===== src/rtl/rv32i_pkg.sv =====
// Shared RV32I definitions for the fetch/decode boundary: opcodes, the NOP word
// and the packed entry carried through the IF/ID queue.
package rv32i_pkg;

  localparam int PC_W = 11;
  localparam int XLEN = 32;

  localparam logic [6:0] OPC_BRANCH = 7'b1100011;
  localparam logic [6:0] OPC_JAL    = 7'b1101111;
  localparam logic [6:0] OPC_JALR   = 7'b1100111;

  localparam logic [XLEN-1:0] NOP_INSTR = 32'h0000_0013;

  typedef struct packed {
    logic [PC_W-1:0] pc;
    logic [XLEN-1:0] instr;
    logic            is_br;
    logic            is_jmp;
  } if_id_entry_t;

endpackage


===== src/rtl/rv32i_predecode.sv =====
// Combinational opcode classifier feeding the queue write port, so the
// branch/jump flags are stored alongside each entry rather than decoded at the head.
module rv32i_predecode
  import rv32i_pkg::*;
(
  input  logic [6:0] opcode_i,
  output logic       is_br_o,
  output logic       is_jmp_o
);

  assign is_br_o  = (opcode_i == OPC_BRANCH);
  assign is_jmp_o = (opcode_i == OPC_JAL) || (opcode_i == OPC_JALR);

endmodule


===== src/rtl/if_id_queue.sv =====
// IF/ID decoupling queue: push visible on id_* one cycle later, no bypass.
// if_ready_o depends only on registered occupancy; flush empties the queue next cycle.
module if_id_queue
  import rv32i_pkg::*;
#(
  parameter int              DEPTH = 2,
  parameter logic [XLEN-1:0] NOP   = NOP_INSTR
) (
  input  logic                     clk,
  input  logic                     rst,
  input  logic                     if_valid_i,
  input  logic [PC_W-1:0]          if_pc_i,
  input  logic [XLEN-1:0]          if_instr_i,
  output logic                     if_ready_o,
  input  logic                     flush_i,
  output logic                     id_valid_o,
  input  logic                     id_ready_i,
  output logic [PC_W-1:0]          id_pc_o,
  output logic [XLEN-1:0]          id_instr_o,
  output logic                     id_is_br_o,
  output logic                     id_is_jmp_o,
  output logic [$clog2(DEPTH):0]   count_o
);

  localparam int PTR_W = $clog2(DEPTH);
  localparam int CNT_W = PTR_W + 1;

  if_id_entry_t     mem_q [DEPTH];
  if_id_entry_t     mem_d [DEPTH];
  logic [PTR_W-1:0] wr_ptr_q, wr_ptr_d;
  logic [PTR_W-1:0] rd_ptr_q, rd_ptr_d;
  logic [CNT_W-1:0] count_q, count_d;

  logic         push;
  logic         pop;
  logic         empty;
  logic         pd_is_br;
  logic         pd_is_jmp;
  if_id_entry_t push_entry;
  if_id_entry_t head;

  rv32i_predecode u_predecode (
    .opcode_i (if_instr_i[6:0]),
    .is_br_o  (pd_is_br),
    .is_jmp_o (pd_is_jmp)
  );

  // A full queue refuses pushes even if decode pops in the same cycle, keeping
  // id_ready_i off the fetch handshake path.
  assign if_ready_o = (count_q != CNT_W'(DEPTH));
  assign empty      = (count_q == '0);

  assign push = if_valid_i & if_ready_o & ~flush_i;
  assign pop  = id_valid_o & id_ready_i & ~flush_i;

  always_comb begin
    push_entry.pc     = if_pc_i;
    push_entry.instr  = if_instr_i;
    push_entry.is_br  = pd_is_br;
    push_entry.is_jmp = pd_is_jmp;
  end

  always_comb begin
    mem_d    = mem_q;
    wr_ptr_d = wr_ptr_q;
    rd_ptr_d = rd_ptr_q;
    count_d  = count_q;

    if (flush_i) begin
      wr_ptr_d = '0;
      rd_ptr_d = '0;
      count_d  = '0;
    end else begin
      if (push) begin
        mem_d[wr_ptr_q] = push_entry;
        wr_ptr_d        = wr_ptr_q + PTR_W'(1);
      end
      if (pop) begin
        rd_ptr_d = rd_ptr_q + PTR_W'(1);
      end
      case ({push, pop})
        2'b10:   count_d = count_q + CNT_W'(1);
        2'b01:   count_d = count_q - CNT_W'(1);
        default: count_d = count_q;
      endcase
    end
  end

  always_ff @(posedge clk) begin
    if (rst) begin
      wr_ptr_q <= '0;
      rd_ptr_q <= '0;
      count_q  <= '0;
    end else begin
      wr_ptr_q <= wr_ptr_d;
      rd_ptr_q <= rd_ptr_d;
      count_q  <= count_d;
    end
  end

  // Entry storage needs no reset: every head output is masked while empty.
  always_ff @(posedge clk) begin
    mem_q <= mem_d;
  end

  assign head = mem_q[rd_ptr_q];

  assign id_valid_o  = ~empty;
  assign id_pc_o     = empty ? '0  : head.pc;
  assign id_instr_o  = empty ? NOP : head.instr;
  assign id_is_br_o  = ~empty & head.is_br;
  assign id_is_jmp_o = ~empty & head.is_jmp;
  assign count_o     = count_q;

endmodule

===== config.mk =====
export PLATFORM = ihp-sg13g2
export DESIGN_NAME = if_id_queue
export DESIGN_NICKNAME = d
export VERILOG_FILES = /design/src/rtl/rv32i_pkg.sv /design/src/rtl/rv32i_predecode.sv /design/src/rtl/if_id_queue.sv
export SDC_FILE = /design/constraint.sdc
export NUM_CORES = 1
export LEC_CHECK = 0
export ABC_AREA = 1
export BUFFER_PORTS_ARGS = -buffer_cell sg13g2_buf_2
export CAP_MARGIN = 20
export CORE_MARGIN = 20
export CORE_UTILIZATION = 55
export DETAILED_ROUTE_END_ITERATION = 12
export GPL_ROUTABILITY_DRIVEN = 1
export HOLD_SLACK_MARGIN = 0.05
export PLACE_DENSITY_LB_ADDON = 0.3
export RECOVER_POWER = 25
export REMOVE_ABC_BUFFERS = 1
export SYNTH_ARGS = -nofsm -noshare
export SYNTH_HDL_FRONTEND = slang
export SYNTH_HIERARCHICAL = 1
export SYNTH_SLANG_ARGS = --single-unit

===== constraint.sdc =====
create_clock -name clk -period 2.5 [get_ports clk]
set_clock_uncertainty 0.2 [all_clocks]
set_input_delay 0.125 -clock clk [delete_from_list [all_inputs] [get_ports clk]]
set_output_delay 0.125 -clock clk [all_outputs]
set_load 0.01 [all_outputs]

-- Word-level counts from Yosys, hierarchy flattened
Index checks and enable logic that the tools add are counted.
- flip-flop bits (word level): 94
- output and inout bits: 49
- word-level logic and storage cells: 49
- add/sub/neg operators: 4
- magnitude comparators: 3
- equality and inequality tests: 6
- mux-type cells: 9
- bitwise logic cells: 10
- reduce and logical (&&, ||, !) cells: 6
- operators by type and width (kind ; number):
    2-to-1 mux 45 bit ; 4
    bitwise mux 90 bit ; 1
    demux 45 bit (select 1 bit) ; 1
    2-to-1 mux 32 bit ; 1
    equality test 7 bit, second input constant ; 3
    2-to-1 mux 11 bit ; 1
    bitwise AND 1 bit ; 6
    >= comparator 2 bit, second input constant ; 2
    inverter 1 -> 2 bit ; 2
    case mux 2 bit (2 select lines) ; 1
    adder 1 bit, second input constant ; 2
    adder 2 x 1 -> 2 bit, second input constant ; 1
    equality test 2 x 1 -> 1 bit, second input constant ; 1
    equality test 2 bit, second input constant ; 1
    zero test 2 bit ; 1
    < comparator 2 x 1 -> 1 bit, second input constant ; 1
    != test 2 bit, second input constant ; 1
    inverter 1 bit ; 2
    AND reduction 2 bit ; 1
    nonzero test 2 bit ; 1
    OR reduction 2 bit ; 1
    subtractor 2 x 1 -> 2 bit, second input constant ; 1
    logical AND 1 bit ; 1
    logical OR 1 bit ; 1

-- Logic depth before layout (Yosys ltp)
Gate-level depths: netlist of the first run.
- word-level depth: 6
- gate-level depth with buffers: 8
- gate-level depth less buffers: 8

-- Cells and area by module
Netlist of the first run, hierarchy kept.
- modules (own cells, without submodules) (module ; instances ; cells an instance ; area each (um^2) ; sequential area each (um^2)):
    if_id_queue ; 1 ; 523 ; 8213.8 ; 4604.9
    rv32i_predecode ; 1 ; 9 ; 67.1 ; 0.0

-- Worst setup path after synthesis of the first run
OpenSTA, ideal clock, no wires.
- path type: register to register
- start: register count_q[0], in the netlist count_o[0]
- end: register mem_q[45] in the netlist's numbering
- setup time: 0.126 ns
- data arrival time: 0.806 ns
- data required time: 2.174 ns
- path slack: 1.368 ns
- cell stages (with the launch flop): 7
- buffers on the path: 2
- clock period less this slack: 1.132 ns
- cell sequence: dfrbpq_1 nor2_2 nor3_2 nand2b_2 buf_4 buf_8 o21ai_1
- word-level cells in the longest chain between the ends: 4
- RTL lines (element ; line ; RTL):
    start: declaration ; if_id_queue.sv:32 ; logic [CNT_W-1:0] count_q, count_d;
    start signal: assignment ; if_id_queue.sv:97 ; count_q <= count_d;
    != test 2 bit ; if_id_queue.sv:50 ; assign if_ready_o = (count_q != CNT_W'(DEPTH));
    bitwise AND 1 bit (2 in series) ; if_id_queue.sv:53 ; assign push = if_valid_i & if_ready_o & ~flush_i;
    AND reduction 2 bit (no line) ; n/a ;
    end signal: assignment ; if_id_queue.sv:103 ; mem_q <= mem_d;
    end: declaration ; if_id_queue.sv:28 ; if_id_entry_t mem_q [DEPTH];
Every way passes these cells.
A chain may end at the register's enable or synchronous reset.

-- Worst setup path after layout of the first run
- start: register count_q[1], in the netlist count_o[1]
- end: register mem_q[67] in the netlist's numbering
The elaborated chain is that of the path after synthesis.

==> results of run 1 <==
## logic make-up (layout without fill, tap and decap cells)
kind of cell / after synthesis / count (layout) / synth area share (%)
compound gates: 177 / 177 / 19.4
buf+inv: 131 / 312 / 13.0
simple gates: 128 / 128 / 11.8
xor+xnor: 1 / 1 / 0.175
flops: 94 / 94 / 55.6
other cells: 1 / 94 / 0.0876
## report_power, final
part	switching, mW	internal (mW)
Sequential	0.0912	2.37
Clock	0.361	0.485
Combinational	0.204	0.173
Total	0.657	3.03
## worst max-delay path: stages, from the launching register on
cell           delay (ps)
dfrbpq_1              260
inv_4                  40
nor2_1                 80
nor3_1                 50
dlygate4sd3_1         430
nand2b_1              160
buf_1                 160
buf_1                 200
buf_1                 200
nand2_1                80
o21ai_1                50
## registers in the layout, indices dropped and copies added (netlist names)
| register | cells |
|---|---|
| wr_ptr_q | 1 |
| count_o | 2 |
| mem_q | 90 |
| rd_ptr_q | 1 |
## final cells by class
cell class	instances	share of cell area (%)
inverters	97	4.95
flip-flops and latches	94	42.6
tie cells	94	6.31
repair buffers	196	18.7
clock buffers	17	3.62
clock inverters	2	0.101
multi-input cells	306	23.8
## how the worst min path moves through the flow
stage	startpoint	end	slack, ps	cells after the start
2_1_floorplan	if_instr_i[2]	mem_q[49]$_DFFE_PP_	50	2
4_1_cts	mem_q[89]$_DFFE_PP_	mem_q[89]$_DFFE_PP_	90	2
6_report	mem_q[85]$_DFFE_PP_	mem_q[85]$_DFFE_PP_	90	2
3_3_place_gp	mem_q[83]$_DFFE_PP_	mem_q[83]$_DFFE_PP_	80	2
3_5_place_dp	mem_q[89]$_DFFE_PP_	mem_q[89]$_DFFE_PP_	80	2
5_1_grt	mem_q[28]$_DFFE_PP_	mem_q[28]$_DFFE_PP_	100	2
## cells in the final DEF (no fill, tap or decap)
master,n
inv_2,1
buf_1,64
nand2_1,106
a21oi_1,43
nand2b_1,1
tiehi,94
nor3_1,2
buf_4,1
xor2_1,1
dlygate4sd3_1,49
nor2b_1,2
inv_4,1
o21ai_1,134
buf_8,16
nor2_1,8
nand3_1,9
inv_1,97
dfrbpq_1,94
buf_2,83
## layer usage
layer   global-route usage [%]  part of all wire [%]  up-vias
Metal5                       0                     0        -
Metal4                   0.121                   2.3        0
Metal3                    12.2                    42       82
Metal2                    21.9                    56     1741
Metal1                       -                     -     2210
==> results.md, run 1 <==
- Status: complete, but fails checks
- Failing checks: fanout limit
- PD cells: ~340 mW/mm²
- Slew @ Worst Pin: 211 ps
- DP HPWL: about 12 mm
- Synth Warn #: 4
- Final Cell Area: about 0.011 mm²
- Seq cells post-synth: 94
- Yosys cell types: 21
- LEAKAGE: a little under 300 nW
- Gpl congestion: approximately 0.52
- Top cells by count, synth: o21ai_1 (134), nand2_1 (105), inv_1 (95)
- Ratio of cells with drive above 1 in the final layout: about an eighth
- Fin Hold WS: between 80 and 90 ps
- Final worst path period need: between 2000 and 2500 ps
- Max-fanout violation count: 1
- Number of port buffers: 96
- Post-route setup TNS: 0 ps
- Mapped cell area: around 0.0083 mm²
- H-tree levels: 4
- Unrepaired setup endpoints after global routing: no
- Largest area contributor in the netlist: dfrbpq_1
- F_max: a little under 500 MHz
- WL/cell: ~20 µm
- Ys flop type: dfrbpq_1
- Metal2 WL: just under 9 mm
- Die area: approximately 0.026 mm²
- Clock root buffer: buf_4
- Initial antenna violation count: 0
- Core area: ~0.014 mm²
- Metal4 wire length: 370 µm
- Clk sinks: 94
- Slew margin rel.: between 90% and 100%
- GR Util All Layers: 8.27%
- Pre-CTS setup slack: about 920 ps
- Clock latency on the worst-skew pair: between 300 and 400 ps
- Final net count: 854
- Longest Clk Path Bufs: 2
- Vias in the first global route: around 4,100
- Final Power: between 3 and 4 mW
- Worst reg2reg startpoint: count_o[1]$_SDFFE_PP0P_
- Most common cell in the synthesized netlist: o21ai_1
- Crit path arrival time: 2050 ps
- Synth Instances: about 530
- FF/Latch Area: 0.00460 mm²
- Die Wd: about 160 µm
- Total gr overflow: 0
- Placed cell areas: about 0.0097 mm²
- Site row count: 31
- Post-CTS setup buffers: 0
- Min-Delay Path Class: reg -> reg
- Post-synthesis sequential area ratio: 55.6%
- CTS tree: built
- CP endpoint kind: flop
- Final setup fails: 0
- Initial Util: 57.7%
- Area grow syn2layout: 30.6%
- Mean post-synth cell area: about 16 µm²
- Multi-input logic area: between 0.002 and 0.003 mm²
- Final period utilization: 82.2%
- Fillcell total: between 600 and 700
- Reg2reg end: mem_q[67]$_DFFE_PP_
- Worst IR Drop VDD: 10,700 µV
- CTS Buf Count: 17
- Initial DRT Pass Iterations: 4
- Final WL: approximately 16 mm
- Slew Limit Fails: 0
- R2R cell count: 10
- Drt drc: 0
- Routed vias: between 4,000 and 5,000
- DIE HEIGHT: approximately 160 µm
- Post-DRT Antenna Nets: 0
- WS Path Type: reg -> reg
- Crit start category: flop
- CTS Hold Buffers Added: 49
- Metal3 wire length: approximately 6.6 mm
- Dominant cells by area after synthesis: dfrbpq_1 (56%), o21ai_1 (15%), nand2_1 (9.2%)
- Final Non-Filler Cells: approximately 810
- Final setup margin: 445 ps
- Max-Cap Viols: 0
- Diodes inserted: 0
- Synth top area share: approximately 56%
- First DRT Iteration DRCs: roughly 210
- Worst-path maximum fanout: 8
- Largest net degree at the start of global routing: 17
- Routed vias/inst: around 5.0
- FF-to-FF setup slack: between 400 and 500 ps
- CP Data Required Time: 2500 ps
- I/O pin count: 97
- Hold Fails Final Rpt: 0
- Worst-path clk slew: approximately 40 ps
- Worst setup endpoint: mem_q[67]$_DFFE_PP_
- Placed cell count: roughly 740
- Tap Cells: 0
- Cts repair resizes: 0
- Util after Layout: 75.4%
- Global-route wire length before repair: 25.1 mm
- Worst setup path startpoint: count_o[1]$_SDFFE_PP0P_
Power figures use the tool's default switching activity.
==> run 2, diff against run 1 <==
--- a/config.mk
+++ b/config.mk
@@ -5,11 +5,11 @@
 export SDC_FILE = /design/constraint.sdc
 export NUM_CORES = 1
 export LEC_CHECK = 0
-export ABC_AREA = 1
+export ABC_AREA = 0
 export BUFFER_PORTS_ARGS = -buffer_cell sg13g2_buf_2
 export CAP_MARGIN = 20
 export CORE_MARGIN = 20
-export CORE_UTILIZATION = 55
+export CORE_UTILIZATION = 50
 export DETAILED_ROUTE_END_ITERATION = 12
 export GPL_ROUTABILITY_DRIVEN = 1
 export HOLD_SLACK_MARGIN = 0.05
==> constraint.sdc (replaced) <==
create_clock -name clk -period 1.8 [get_ports clk]
set_clock_uncertainty 0.2 [all_clocks]
set_input_delay 0.09 -clock clk [delete_from_list [all_inputs] [get_ports clk]]
set_output_delay 0.09 -clock clk [all_outputs]
set_load 0.01 [all_outputs]
==> run 2 against run 1 <==
The flow still finishes with violations (fanout limit). Clock power is 39% higher. Sequential power rose by 41%. Synthesized area shrank 2.0%. Critical path depth down 4. First-iteration DRC count fell by 48%. Fmax grew 24%. Worst setup slack worse by 300 ps. Combinational power up 55%. Die area grew 5.8%. Clock-buffer cell count unchanged. Synthesized cell count fell by 30%. Critical path type unchanged. Critical endpoint is now mem_q[1]$_DFFE_PP_. Largest cell class unchanged.
==> results.md, run 2 <==
- Status: complete, but fails checks
- Failing checks: fanout limit
- Max-Cap Viols: 0
- WL/cell: around 23 µm
- Post-synthesis sequential area ratio: between 50% and 60%
- Diodes inserted: 0
- F_max: approximately 600 MHz
- Ratio of cells with drive above 1 in the final layout: 18.4%
- GR Util All Layers: 7.48%
- Number of port buffers: 96
- I/O pin count: 97
- Worst IR Drop VDD: 6150 µV
- Most frequent cells in the layout: buf_2 (97), dfrbpq_1 (94), tiehi (94)
- Clk sinks: 94
- Largest net degree at the start of global routing: 17
- WS Path Type: reg -> reg
- Post-DRT Antenna Nets: 0
- Area grow syn2layout: 32.5%
- Worst setup path startpoint: count_o[1]$_SDFFE_PP0P_
- Core area: 0.0154 mm²
- Final Power: 5.24 mW
- Final net count: a little under 700
- Max-fanout violation count: 1
- Synth Instances: ~380
- Multi-input logic area: between 0.003 and 0.004 mm²
- Tap Cells: 0
- Mapped cell area: approximately 0.0081 mm²
- Synth Warn #: 4
- Die Wd: about 170 µm
- Routed vias: ~3,300
- CP Data Required Time: 1820 ps
- Site row count: 32
- Initial Util: between 50% and 60%
- Initial DRT Pass Iterations: 4
- Final setup fails: 0
- FF/Latch Area: between 0.004 and 0.005 mm²
- HP Start: if_pc_i[7]
- Most common cell after layout, fill and taps aside: buf_2
- Routed vias/inst: between 5 and 6
- Most flop-heavy register: mem_q
- Util after Layout: between 60% and 70%
- CP endpoint kind: flop
- Unrepaired setup endpoints after global routing: no
- Slew Limit Fails: 0
- Final Cell Area: roughly 0.011 mm²
- Yosys cell types: 25
- Crit start category: flop
- Post-CTS setup buffers: 0
- Global-route wire length before repair: roughly 24 mm
- DIE HEIGHT: roughly 170 µm
- Final WL: about 15 mm
- Placed cell areas: approximately 0.0096 mm²
- Largest area contributor in the netlist: dfrbpq_1
- Crit path arrival time: ~1700 ps
- PD cells: ~490 mW/mm²
- Final worst path period need: between 1500 and 2000 ps
- Fillcell total: ~690
- Dominant cells by area after synthesis: dfrbpq_1 (57%), mux2_1 (20%), nand2b_1 (5.4%)
- Drt drc: 0
- CTS tree: built
- Die area: approximately 0.028 mm²
- Slew @ Worst Pin: approximately 270 ps
- Worst reg2reg startpoint: count_o[1]$_SDFFE_PP0P_
- Ys flop type: dfrbpq_1
- H-tree levels: 4
- Gpl congestion: around 0.54
- Max reg flops: 90
- Vias in the first global route: between 3,000 and 4,000
- Final period utilization: slightly above 90%
- Final setup margin: 143 ps
- Top cells by count, synth: dfrbpq_1 (94), mux2_1 (91), nand2b_1 (48)
- DP HPWL: 11.4 mm
- Clock root buffer: buf_4
- Seq cells post-synth: 94
- Synth top area share: a little under three fifths
- First DRT Iteration DRCs: 110
- Worst-path clk slew: about 40 ps
- Fin Hold WS: around 110 ps
- Hold Fails Final Rpt: 0
- Clock latency on the worst-skew pair: about 340 ps
- LEAKAGE: roughly 370 nW
- Slew margin rel.: around 89%
- Total gr overflow: 0
- Longest Clk Path Bufs: 2
- Mean post-synth cell area: about 22 µm²
- Initial antenna violation count: 0
- Worst-path maximum fanout: 8
- Min-Delay Path Class: in -> reg
- CTS Buf Count: 17
- Pre-CTS setup slack: about 300 ps
- Most common cell in the synthesized netlist: dfrbpq_1
==> run 2: cell count changes in the layout (fill, tap and decap cells not counted), moves of 4 or more <==
cell	previous run	this run
nor2_1	8	2
nand3_1	9	5
nand2_1	106	46
mux2_1	0	91
buf_1	64	37
inv_1	97	5
o21ai_1	134	2
buf_2	83	97
nand2b_1	1	48
==> run 2: worst max-delay path: stages, from the launching register on <==
cell and delay, ps:
dfrbpq_1 250, nor2b_1 230, inv_4 60, nand4_1 100, buf_1 260, buf_1 230
mux2_1 200
==> run 2: logic make-up after synthesis <==
logic type      share of synthesized area [%]
buf+inv                                  5.46
compound gates                           5.52
xor+xnor                                0.179
mux                                      20.3
simple gates                             11.7
flops                                    56.8
other cells                            0.0894
==> run 2: stage by stage <==
stage | std cells | TNS, ps
after CTS | 648 | 0
after global routing | 648 | 0
after global placement | 580 | 0
final | 648 | 0
after floorplan | 444 | -148260
after detailed placement | 580 | 0
==> run 2: path summary, 6_finish.rpt <==
| path | depth (start not counted) | slack (ps) | to |
|---|---|---|---|
| hold / removal | 3 | 110 | mem_q[86]$_DFFE_PP_ |
| setup reg to reg | 6 | 140 | mem_q[1]$_DFFE_PP_ |
| hold reg to reg | 1 | 120 | mem_q[49]$_DFFE_PP_ |
| setup / recovery | 6 | 140 | mem_q[1]$_DFFE_PP_ |
==> run 2: area by class of cell <==
type | instances | share of cell area [%]
clock buffer | 17 | 3.64
multi-input combinational | 252 | 28.4
tie | 94 | 6.34
timing repair buffer | 185 | 18.4
inverter | 4 | 0.253
sequential | 94 | 42.8
clock inverter | 2 | 0.101
==> run 2: metal layers <==
metal | up-vias | routed length, µm | global-route usage, %
Metal1 | 1811 | - | -
Metal2 | 1437 | 8390 | 18.9
Metal3 | 22 | 6660 | 11.9
Metal4 | 0 | 73 | 0
Metal5 | - | 0 | 0
==> run 2: what timing repair did <==
action | CTS | global route
hold buffers | 49 | 0
endpoints found under the hold margin | 94 | 0
setup endpoints to repair | 0 | 22
gates resized for setup | 0 | 2
==> run 2: power breakdown <==
part           switching [mW]  internal (mW)
sequential              0.143           3.33
combinational           0.213          0.373
clock                   0.508          0.674
==> run 3, diff against run 2 <==
--- a/config.mk
+++ b/config.mk
@@ -12,10 +12,12 @@
 export CORE_UTILIZATION = 50
 export DETAILED_ROUTE_END_ITERATION = 12
 export GPL_ROUTABILITY_DRIVEN = 1
+export GPL_TIMING_DRIVEN = 0
 export HOLD_SLACK_MARGIN = 0.05
 export PLACE_DENSITY_LB_ADDON = 0.3
 export RECOVER_POWER = 25
 export REMOVE_ABC_BUFFERS = 1
+export SLEW_MARGIN = 0
 export SYNTH_ARGS = -nofsm -noshare
 export SYNTH_HDL_FRONTEND = slang
 export SYNTH_HIERARCHICAL = 1
==> run 3 against run 2 <==
The run still ends with fanout limit unresolved. Power barely moved. Worst setup slack improved by 6.7 ps. Critical path depth did not move. Hold slack barely moved. Wire length rose by 5.1%. Sequential share of layout area rose by 0.20 points. Critical endpoint is now mem_q[76]$_DFFE_PP_.
==> results.md, run 3 (synthesized netlist as in run 2, its figures left out) <==
- First DRT Iteration DRCs: approximately 120
- Max-fanout violation count: 1
- Clock root buffer: buf_4
- Fillcell total: just over 700
- Clk sinks: 94
- F_max: around 600 MHz
- Clock latency on the worst-skew pair: about 340 ps
- Failing checks: fanout limit
- Util after Layout: between 60% and 70%
- Multi-input logic area: between 0.003 and 0.004 mm²
- Reg2reg end: mem_q[76]$_DFFE_PP_
- Pre-CTS setup slack: approximately 66 ps
- I/O pin count: 97
- Slew @ Worst Pin: approximately 250 ps
- Initial DRT Pass Iterations: 4
- DP HPWL: 11.7 mm
- Final period utilization: approximately 92%
- Worst setup path startpoint: count_o[1]$_SDFFE_PP0P_
- Vias in the first global route: around 3,700
- Worst-path maximum fanout: 8
- Worst setup endpoint: mem_q[76]$_DFFE_PP_
- Tap Cells: 0
- Worst-path clk slew: ~40 ps
- Site row count: 32
- Worst IR Drop VDD: roughly 9500 µV
- WS Path Type: reg -> reg
- Max-Cap Viols: 0
- Routed vias/inst: around 5
- Initial Util: a little over half
- DIE HEIGHT: around 170 µm
- Die area: 0.0280 mm²
- Final Non-Filler Cells: between 600 and 700
- Global-route wire length before repair: 24.7 mm
- Status: complete, but fails checks
- Most common cell after layout, fill and taps aside: buf_2
- Worst reg2reg startpoint: count_o[1]$_SDFFE_PP0P_
- Final net count: 692
- Crit start category: flop
- Longest Clk Path Bufs: 2
- CTS tree: built
- Final WL: ~16 mm
- Final Cell Area: between 0.01 and 0.015 mm²
- R2R cell count: 6
- Final Power: around 5.2 mW
- Placed cell areas: between 0.009 and 0.01 mm²
- Final setup margin: ~150 ps
- Most frequent cells in the layout: buf_2 (98), dfrbpq_1 (94), tiehi (94)
- LEAKAGE: approximately 370 nW
- Area grow syn2layout: 31.9%
- Min-Delay Path Class: in -> reg
- FF/Latch Area: approximately 0.0046 mm²
- PD cells: between 400 and 500 mW/mm²
- GR Util All Layers: between 7 and 8%
- Max reg flops: 90
- Number of port buffers: 96
- Largest net degree at the start of global routing: 17
- Post-route setup TNS: 0 ps
- Final worst path period need: ~1700 ps
- H-tree levels: 4
- Unrepaired setup endpoints after global routing: no
- Slew Limit Fails: 0
- Most flop-heavy register: mem_q
- Routed vias: 3,305
- Diodes inserted: 0
- Initial antenna violation count: 0
- Fin Hold WS: 111 ps
- Post-DRT Antenna Nets: 0
- CTS Buf Count: 17
- Total gr overflow: 0
- CP endpoint kind: flop
- Hold Fails Final Rpt: 0
- Core area: around 0.015 mm²
- Gpl congestion: approximately 0.54
- WL/cell: 24.7 µm
- Drt drc: 0
- CP Data Required Time: about 1800 ps
- Final setup fails: 0
- FF-to-FF setup slack: 150 ps
- Crit path arrival time: 1670 ps
- Slew margin rel.: roughly nine tenths
- Placed cell count: just under 600
- Die Wd: approximately 170 µm
- Ratio of cells with drive above 1 in the final layout: between 15 and 20%
-- run 3: per-layer routing --
metal | GRT usage (%) | up-vias | wire length (µm)
Metal1 | - | 1795 | -
Metal2 | 20.6 | 1470 | 9030
Metal3 | 11.7 | 40 | 6620
Metal4 | 0.0323 | 0 | 243
Metal5 | 0 | - | 0
-- run 3: how the worst min path moves through the flow --
stage	start	slack [ps]	end	cells after the start
floorplan	if_valid_i	5	wr_ptr_q$_SDFFE_PP0P_	2
global placement	if_instr_i[12]	90	mem_q[59]$_DFFE_PP_	2
detailed placement	if_instr_i[13]	90	mem_q[60]$_DFFE_PP_	2
CTS	if_instr_i[13]	90	mem_q[60]$_DFFE_PP_	3
global route	if_pc_i[5]	80	mem_q[84]$_DFFE_PP_	3
finish	if_instr_i[13]	110	mem_q[60]$_DFFE_PP_	3
-- run 3: repair_timing --
item	4_1_cts	5_1_grt
setup buffers	0	0
endpoints found under the setup margin	5	35
endpoints found under the hold margin	94	0
resized for setup	3	7
hold buffers	48	0
pin swaps	0	0
-- run 3: worst max-delay path, cell delays in order (launching register included) --
cell and delay (ps):
dfrbpq_1 230, nor2b_2 120, nor4_1 140, buf_1 190, buf_1 220, buf_2 220, mux2_1 200
-- run 3: area by class of cell --
| type | instances | share of cell area [%] |
|---|---|---|
| sequential | 94 | 43.0 |
| multi-input combinational | 252 | 28.6 |
| timing repair buffer | 181 | 18.1 |
| tie | 94 | 6.37 |
| clock buffer | 17 | 3.66 |
| inverter | 4 | 0.203 |
| clock inverter | 2 | 0.102 |
-- run 3: power by group --
group          switching [mW]  internal, mW  total [mW]
sequential              0.142          3.33        3.48
combinational           0.219         0.366       0.585
clock                   0.508         0.674        1.18
total                   0.869          4.37        5.24
